**src/rtl/hd_transmissor_programa_pkg.sv**
```systemverilog
// Shared definitions for the HD program loader: FSM encoding, interface codes
// and the block size that the instruction memory also uses for cursor advance.
package hd_transmissor_programa_pkg;

  localparam int TAM_BLOCO = 200;
  localparam int CONT_W    = $clog2(TAM_BLOCO + 1);

  localparam logic [1:0] SALVA_ATIVO = 2'b01;
  localparam logic [1:0] FIM_ATIVO   = 2'b01;
  localparam logic [1:0] INATIVO     = 2'b00;

  typedef enum logic [2:0] {
    OCIOSO,
    LER,
    TRANSFERIR,
    FIM,
    CONCLUIDO
  } estado_t;

endpackage

```
**src/rtl/hd_transmissor_programa_gerador_endereco.sv**
```systemverilog
// Address generator for the HD loader: block base computation, read counter
// and the next address to issue.
module hd_gerador_endereco
  import hd_transmissor_programa_pkg::*;
#(
  parameter int LARGURA_END_HD = 16
) (
  input  logic                      clock,
  input  logic                      reset,
  input  logic                      carregar,
  input  logic                      avancar,
  input  logic [31:0]               numeroPrograma,
  input  logic [CONT_W-1:0]         tamanho,
  output logic [LARGURA_END_HD-1:0] base,
  output logic [LARGURA_END_HD-1:0] proximo,
  output logic                      ha_proximo,
  output logic [CONT_W-1:0]         total
);

  logic [LARGURA_END_HD-1:0] base_r;
  logic [CONT_W-1:0]         cont;

  // The product is reduced modulo 2^LARGURA_END_HD; addresses wrap silently.
  assign base = LARGURA_END_HD'(numeroPrograma * 32'(TAM_BLOCO));

  always_ff @(posedge clock) begin
    if (reset) begin
      base_r <= '0;
      cont   <= '0;
      total  <= '0;
    end else if (carregar) begin
      base_r <= base;
      total  <= tamanho;
      cont   <= CONT_W'(1);
    end else if (avancar) begin
      cont <= cont + CONT_W'(1);
    end
  end

  // cont counts addresses already issued, so it is also the next offset.
  assign proximo    = base_r + LARGURA_END_HD'(cont);
  assign ha_proximo = (cont < total);

endmodule

```
**src/rtl/hd_transmissor_programa.sv**
```systemverilog
// HD-side loader: streams one program block into the instruction memory at one
// word per cycle, then signals end-of-read so the receiver moves to the next block.
module hd_transmissor_programa
  import hd_transmissor_programa_pkg::*;
#(
  parameter int LARGURA_END_HD = 16
) (
  input  logic                      clock,
  input  logic                      reset,
  input  logic                      iniciarLeitura,
  input  logic [31:0]               numeroPrograma,
  input  logic [31:0]               tamanhoPrograma,
  output logic [LARGURA_END_HD-1:0] hd_endereco,
  output logic                      hd_leitura,
  input  logic [31:0]               hd_dado,
  output logic [31:0]               entradaDeInstrucao,
  output logic [1:0]                controleSalvaInstrucao,
  output logic [1:0]                ControleFimDeLeitura,
  output logic                      leituraOcupada,
  output logic                      leituraConcluida,
  output logic                      erroTamanho
);

  estado_t estado, estado_n;

  logic [LARGURA_END_HD-1:0] end_n;
  logic                      leit_n;
  logic [31:0]               instr_n;
  logic [1:0]                salva_n, fim_n;
  logic                      ocup_n, concl_n, erro_n;
  logic [CONT_W-1:0]         palavras, palavras_n;

  logic                      carregar, avancar, ha_proximo;
  logic [LARGURA_END_HD-1:0] base, proximo;
  logic [CONT_W-1:0]         total;

  hd_gerador_endereco #(
    .LARGURA_END_HD(LARGURA_END_HD)
  ) u_gerador (
    .clock         (clock),
    .reset         (reset),
    .carregar      (carregar),
    .avancar       (avancar),
    .numeroPrograma(numeroPrograma),
    .tamanho       (CONT_W'(tamanhoPrograma)),
    .base          (base),
    .proximo       (proximo),
    .ha_proximo    (ha_proximo),
    .total         (total)
  );

  always_ff @(posedge clock) begin
    if (reset) begin
      estado                 <= OCIOSO;
      hd_endereco            <= '0;
      hd_leitura             <= 1'b0;
      entradaDeInstrucao     <= '0;
      controleSalvaInstrucao <= INATIVO;
      ControleFimDeLeitura   <= INATIVO;
      leituraOcupada         <= 1'b0;
      leituraConcluida       <= 1'b0;
      erroTamanho            <= 1'b0;
      palavras               <= '0;
    end else begin
      estado                 <= estado_n;
      hd_endereco            <= end_n;
      hd_leitura             <= leit_n;
      entradaDeInstrucao     <= instr_n;
      controleSalvaInstrucao <= salva_n;
      ControleFimDeLeitura   <= fim_n;
      leituraOcupada         <= ocup_n;
      leituraConcluida       <= concl_n;
      erroTamanho            <= erro_n;
      palavras               <= palavras_n;
    end
  end

  always_comb begin
    estado_n   = estado;
    end_n      = hd_endereco;
    leit_n     = hd_leitura;
    instr_n    = entradaDeInstrucao;
    salva_n    = INATIVO;
    fim_n      = INATIVO;
    ocup_n     = leituraOcupada;
    concl_n    = 1'b0;
    erro_n     = 1'b0;
    palavras_n = palavras;
    carregar   = 1'b0;
    avancar    = 1'b0;

    case (estado)
      OCIOSO: begin
        if (iniciarLeitura) begin
          if (tamanhoPrograma > 32'(TAM_BLOCO)) begin
            erro_n = 1'b1;
          end else if (tamanhoPrograma == 32'd0) begin
            carregar = 1'b1;
            ocup_n   = 1'b1;
            estado_n = FIM;
          end else begin
            carregar   = 1'b1;
            end_n      = base;
            leit_n     = 1'b1;
            ocup_n     = 1'b1;
            palavras_n = '0;
            estado_n   = LER;
          end
        end
      end
      LER: begin
        if (ha_proximo) begin
          end_n   = proximo;
          avancar = 1'b1;
        end else begin
          leit_n = 1'b0;
        end
        estado_n = TRANSFERIR;
      end
      TRANSFERIR: begin
        // Read issue runs one word ahead of the data being forwarded.
        instr_n    = hd_dado;
        salva_n    = SALVA_ATIVO;
        palavras_n = palavras + CONT_W'(1);
        if (ha_proximo) begin
          end_n   = proximo;
          avancar = 1'b1;
        end else begin
          leit_n = 1'b0;
        end
        if (palavras == total - CONT_W'(1)) begin
          estado_n = FIM;
        end
      end
      FIM: begin
        fim_n    = FIM_ATIVO;
        estado_n = CONCLUIDO;
      end
      CONCLUIDO: begin
        concl_n  = 1'b1;
        ocup_n   = 1'b0;
        estado_n = OCIOSO;
      end
      default: estado_n = OCIOSO;
    endcase
  end

endmodule

```
**config.mk**
```make
export PLATFORM = asap7
export DESIGN_NAME = hd_transmissor_programa
export DESIGN_NICKNAME = d
export VERILOG_FILES = /design/src/rtl/hd_transmissor_programa_pkg.sv /design/src/rtl/hd_transmissor_programa_gerador_endereco.sv /design/src/rtl/hd_transmissor_programa.sv
export SDC_FILE = /design/constraint.sdc
export NUM_CORES = 1
export LEC_CHECK = 0
export CAP_MARGIN = 20
export CELL_PAD_IN_SITES_DETAIL_PLACEMENT = 1
export CELL_PAD_IN_SITES_GLOBAL_PLACEMENT = 2
export CORE_AREA = 1 1 15.5 15.7
export CORNER = TC
export CTS_CLUSTER_SIZE = 25
export DETAILED_ROUTE_END_ITERATION = 16
export DIE_AREA = 0 0 16.5 16.7
export DONT_BUFFER_PORTS = 1
export PLACE_DENSITY = 0.81
export SLEW_MARGIN = 25
export SYNTH_ARGS = -nofsm -noshare
export SYNTH_HDL_FRONTEND = slang
export SYNTH_SLANG_ARGS = --single-unit
```
**constraint.sdc**
```tcl
# times in ps, capacitances in fF
create_clock -name clock -period 490 [get_ports clock]
set_clock_uncertainty 5 [all_clocks]
set_input_delay 24.5 -clock clock [delete_from_list [all_inputs] [get_ports clock]]
set_output_delay 24.5 -clock clock [all_outputs]
set_load 3 [all_outputs]
```
After elaboration in Yosys (flattened, before gate mapping)
Index checks and enable logic that the tools add are counted.
{ "totals": {"register_bits": 96, "in_bits": 99, "out_inout_bits": 56, "elab_cells": 81} }
{ "classes": {"addsub": 4, "mul": 1, "order_cmp": 2, "eq_ne": 11, "n_mux": 33, "bitwise_logic": 2, "n_reduce_logical": 14} }
{ "op_table": {"columns": ["cell", "count"], "rows": [
  ["16-bit 2-to-1 mux", 4],
  ["32-bit by 8-bit > comparator with 1-bit output, second input constant", 1],
  ["32-bit zero test", 1],
  ["32-bit by 5-bit multiplier with 13-bit output, second input constant", 1],
  ["16-bit one-hot mux with 2 select lines", 1],
  ["8-bit 2-to-1 mux", 3],
  ["1-bit 2-to-1 mux", 17],
  ["16-bit by 8-bit adder with 16-bit output", 1],
  ["8-bit by 1-bit adder with 8-bit output, second input constant", 2],
  ["8-bit one-hot mux with 2 select lines", 1],
  ["3-bit one-hot mux with 4 select lines", 1],
  ["2-bit != test, second input constant", 5],
  ["5-bit AND reduction", 2],
  ["3-bit 2-to-1 mux", 3],
  ["8-bit equality test", 1],
  ["8-bit less-than comparator", 1],
  ["2-bit nonzero test", 4],
  ["8-bit by 1-bit subtractor with 8-bit output, second input constant", 1],
  ["3-bit by 2-bit equality test with 1-bit output, second input constant", 2],
  ["3-bit AND reduction", 2],
  ["1-bit one-hot mux with 2 select lines", 2],
  ["4-bit AND reduction", 1],
  ["2-bit OR reduction", 2],
  ["3-bit by 1-bit equality test with 1-bit output, second input constant", 1],
  ["6 further kinds", 7]
]} }

Depth between registers and ports, before layout
{ "depth": {"word_depth": 5, "ltp_mapped": 13, "mapped_depth_nobuf": 13} }

By module
A second synthesis with hierarchy kept.
{ "unflattened": {"hier_cells": 741, "hier_area_um2": 89.215} }
{ "by_module_without_submodules": {"columns": ["mod", "instances", "cells_each", "area_each_um2", "seq_area_each_um2"], "rows": [
  ["hd_transmissor_programa", 1, 405, 48.683, 18.954],
  ["hd_gerador_endereco", 1, 336, 40.532, 8.456]
]} }

Worst setup path after synthesis
No wires, ideal clock.
{ "synth_timing": {"path_type": "reg2reg", "start": "register u_gerador.cont[3]", "end": "register hd_endereco[15]", "setup_ps": 6.3, "arrival_ps": 453.5, "required_time_ps": 478.7, "slack_ps": 25.3, "stages_incl_launch_ff": 14, "path_buffers": 0, "synth_period_minus_slack_ps": 464.7, "cell_sequence": "DFFHQNx1 NOR2x1 FAx1 MAJx2 MAJx2 INVx1 FAx1 OR3x1 OR3x1 OR3x1 OR2x2 XOR2x2 OA21x2 OA221x2"} }
{ "synth_between": {"elab_chain_len": 3, "word_cells_on_any_way": 6} }
{ "synth_rtl": {"columns": ["item", "line_no", "text"], "rows": [
  ["start, declared", "hd_transmissor_programa_gerador_endereco.sv:21", "logic [CONT_W-1:0] cont;"],
  ["start signal, assigned", "hd_transmissor_programa_gerador_endereco.sv:36", "cont <= cont + CONT_W'(1);"],
  ["16-bit by 8-bit adder with 16-bit output / 8-bit less-than comparator (equally long branches)", "hd_transmissor_programa_gerador_endereco.sv:41, hd_transmissor_programa_gerador_endereco.sv:42", null],
  ["16-bit 2-to-1 mux / 2-bit by 1-bit != test with 1-bit output (equally long branches)", null, null],
  ["16-bit one-hot mux with 2 select lines / 5-bit AND reduction (equally long branches)", null, null],
  ["end signal, assigned", "hd_transmissor_programa.sv:66", "hd_endereco <= end_n;"],
  ["end, declared", "hd_transmissor_programa.sv:13", "output logic [LARGURA_END_HD-1:0] hd_endereco,"]
]} }
Several ways; a longest one is shown, not always the timed one. The select of a mux whose other input is x is not followed.
A chain may end at the register's enable or synchronous reset.

Worst setup path in the final report
{ "layout_timing": {"start": "register u_gerador.cont[4]", "end": "register hd_endereco[15]"} }
The elaborated chain is that of the path after synthesis.

==> results.md <==
Outcome:
- The run finished with clean final reports.

Yosys:
- Counting distinct cell types in the post-synthesis netlist gives 45.
- The area share of xor/xnor cells in the synthesized design is 9.322%.
- After synthesis, the largest area contributor takes up 33.13% of total cell area.
- The portion of the post-synthesis area used by sequential elements is 33.13%.
- The synthesized netlist devotes 25.44% of its cell area to compound gates.
- The biggest area consumer among synthesized cells is DFFHQNx1.
- For this run, the number of Yosys warnings is 1.
- The post-synthesis instance area is 82.74 µm².
- After synthesis, the share of flip-flops with an asynchronous set or reset is 0%.
- The number of standard cells after synthesis is 657.
- The post-synthesis simple-gate area fraction is 20.07%.
- Yosys attributes the largest share of cell area to DFFHQNx1 33%, OA211x2 7.9%, XNOR2x2 6.8%.
- A synthesized cell averages 0.1259 µm².
- The synthesized netlist devotes 1.868% of its cell area to adder and majority cells.
- The main combinational cell family by area after synthesis is compound AO/OA/AOI/OAI gates.
- Counting flops and latches in the post-synthesis netlist gives 94.
- For this run, the leading register cell type out of synthesis is DFFHQNx1.

Global route:
- The total congestion overflow is 0.
- The global router's overall resource usage is 8.308%.
- The via count of the first global-routing pass is 6010.
- The first global-routing pass estimated 2966 µm of wire.
- Entering global routing, the biggest net connects 49 pins.

Critical path:
- The critical path goes through INVx1 -> FAx1 -> MAJx2 -> MAJx2 -> INVx1 -> FAx1 -> OR3x1 -> OR3x1 -> OR3x1 -> OR2x2 -> XOR2x2 -> OA21x2 -> OA221x2.
- The buffer and inverter count on the worst path is 2.
- For the worst setup path, the data arrival time is 529 ps.
- The category of the worst setup path launch point is a flop.
- The maximum cell stage delay along the critical path is 68 ps.
- The required arrival time at the worst endpoint is 548 ps.
- Of all nets on the critical path, the largest fanout is 4.
- Grouping stages by cell kind, the critical path spends the most delay in simple AND/OR/NAND/NOR gates.
- The type of the worst setup path is flop to flop.
- The most numerous cell on the critical path is OR3x1.
- For this design, the slowest cell found on the critical path is DFFHQNx1.
- The worst setup path is captured at a flop.

Routing:
- The first-pass detailed-route iteration total is 4.
- The first-iteration detailed-routing DRC count is 123.
- The routed length on M3 is 934 µm.
- The detailed-route DRC error count is 0.
- The detailed router placed 6132 vias in this run.
- Summed over all layers, the routed wires come to 1937 µm.
- In this run the remaining antenna-violating nets after routing total 0.
- In the detailed route, the total length drawn on M4 is 192 µm.
- The routed wirelength normalized by instance count is 2.273 µm.
- After detailed routing, the number of vias per cell comes to 7.197.
- The detailed-routing wirelength on M2 is 744 µm.

Finish:
- The final net count is 844.
- 0 antenna diodes ended up in the layout.
- Relative to the synthesized area, the layout overhead comes to 11.95%.
- Counting the fill cells in the layout gives 1365.
- The leading cell type in the layout, fill and taps excluded is INVx1.
- Cells fill 43.90% of the core in the end.
- The finished cells cover 92.63 µm².
- Of the cells placed in the final design, the portion with a size suffix greater than 1 is 40.99%.
- In the layout the commonest cells are 108 x INVx1, 103 x BUFx2, 94 x DFFHQNx1.

Die:
- For this configuration, the core starts out at a cell density of 39.21%.
- The floorplan step set the die height to 16.70 µm.
- 155 I/O pins were placed.
- The total area inside the core boundary comes to 211.0 µm².
- The number of rows in the core area is 54.
- In this run the horizontal extent of the chip is 16.50 µm.
- The floorplan step defined a die boundary enclosing 275.6 µm².

Clock network:
- The CTS clock-pin slew for the worst setup and hold paths is 31 ps.
- The post-cts resize count is 0.
- The library cell used as clock root buffer is BUFx4.
- The clock tree from TritonCTS is done.
- Counting along the longest clock path gives a buffer depth of 2.
- Buffers added to address setup during post-CTS repair amount to 0.
- After clock tree synthesis, the flow added hold-fix buffers numbering 92.
- The clock latency of the later-clocked register in the worst-skew pair is 67 ps.
- The number of H-tree branching levels is 3.
- The number of clock buffers added by TritonCTS is 9.
- The number of clock sinks seen by CTS is 94.

Pwr:
- The power per cell area is 4839 nW/µm².
- Total power for the finished layout comes to 0.4482 mW.
- The static leakage is 87.51 nW.
- VDD sags by at most 1.300 mV.

Min path:
- The min-delay analysis places its worst path in the category input port to flop.

STA:
- For the pin with the worst max-slew slack, the measured transition is 110.6 ps.
- The final number of hold-violating endpoints is 0.
- The time the worst path needs with I/O delays and setup is 471.8 ps.
- The tightest hold path in the finished design has a slack of 3.292 ps.
- Setup repair after global routing left no endpoint under its margin.
- The count of final max-slew check failures is 0.
- Based on the critical path, the design can be clocked at up to 2.120 GHz.
- The final critical-path share of the clock period is 96.28%.
- The normalized max-slew margin is 65.42%.
- Setup violations remaining at the end of the flow were counted as 0.
- The setup TNS is 0 ps.

Placed design:
- During placement, the flow inserted port buffers numbering 0.
- The placed instance area is 83.08 µm².
- At the end of routability-driven placement, the weighted congestion stood at 0.5377.
- The post-detailed-placement half-perimeter wirelength is 1348 µm.

Job:
- The max-cap check violation count is 0.
registers in the layout, summed over array words and instances, names as in the netlist:
name / cells
entradaDeInstrucao: 32
hd_endereco: 16
u_gerador.base_r: 13
palavras: 8
leituraOcupada: 1
controleSalvaInstrucao: 1
ControleFimDeLeitura: 1
erroTamanho: 1
u_gerador.cont: 8
u_gerador.total: 8
hd_leitura: 1
estado: 3
leituraConcluida: 1
per-stage QoR:
stage	worst slack (ps)	std cells
floorplan	25.25	658
global placement	27.46	734
detailed placement	21.01	734
CTS	16.90	841
global route	1.703	852
finish	18.24	852
cell families after synthesis:
group	after synthesis
other cells	1
buf+inv	149
compound gates	176
xor+xnor	48
flops	94
fa+ha+maj	9
simple gates	180
synth_stat cells, types with 2 or more instances:
library cell / instances
AO22x1: 21
OR4x1: 7
OR2x2: 11
AO32x1: 3
AND4x2: 2
BUFx2: 32
AOI22x1: 4
XNOR2x2: 35
OAI21x1: 11
AND4x1: 4
AOI211x1: 6
XOR2x2: 12
OR3x1: 50
NOR3x1: 2
MAJx2: 4
AOI21x1: 6
BUFx8: 2
NAND2x1: 25
OAI22x1: 5
BUFx6f: 6
INVx1: 108
AND3x1: 24
AND2x2: 30
OA211x2: 56
AOI221x1: 2
FAx1: 5
OR5x1: 5
NAND3x1: 3
AO31x2: 2
NOR2x1: 13
OA21x2: 18
DFFHQNx1: 94
OA222x2: 2
AO21x1: 34
AO221x1: 3
per-layer routing:
layer  vias up  track usage, %  share of wire (%)
M6           0               0                  0
M5           0           2.240                3.4
M1        2399               -                  -
M2        3346           18.02                 38
M7           -               0                  0
M3         314           17.15                 48
M4          73           2.984                9.9
worst reg2reg max path: stages, from the launching register on:
cell and delay, ps:
DFFHQNx1 68, INVx1 28, FAx1 28, MAJx2 35, MAJx2 27, INVx1 12
FAx1 27, OR3x1 42, OR3x1 37, OR3x1 41, OR2x2 31, XOR2x2 26
OA21x2 24, OA221x2 36
power by group:
part	switching [mW]	total (mW)	internal (mW)	leakage (nW)
registers	0.0000387	0.225	0.225	20.5
clock network	0.0830	0.143	0.0595	2.37
logic	0.0362	0.0805	0.0442	64.6
total	0.119	0.448	0.329	87.5
path summary, 6_finish.rpt:
kind	from	end	slack [ps]	cells after the start
setup / recovery	u_gerador.cont[4]$_SDFFE_PP0P_	hd_endereco[15]$_SDFFE_PP0P_	18	13
setup reg to reg	u_gerador.cont[4]$_SDFFE_PP0P_	hd_endereco[15]$_SDFFE_PP0P_	18	13
hold reg to reg	u_gerador.base_r[9]$_SDFFE_PP0P_	u_gerador.base_r[9]$_SDFFE_PP0P_	51	1
hold / removal	numeroPrograma[5]	u_gerador.base_r[8]$_SDFFE_PP0P_	3	3
cell type report:
| type | instances | area, µm² | share of cell area (%) |
|---|---|---|---|
| tap | 108 | 3.149 | 3.400 |
| multi-input combinational | 413 | 46.92 | 50.65 |
| tie | 2 | 0.08748 | 0.09444 |
| clock inverter | 5 | 0.6853 | 0.7398 |
| clock buffer | 10 | 1.356 | 1.464 |
| inverter | 108 | 4.724 | 5.100 |
| timing repair buffer | 112 | 8.296 | 8.956 |
| sequential | 94 | 27.41 | 29.59 |
No activity file was read; power rests on OpenSTA's default activity.
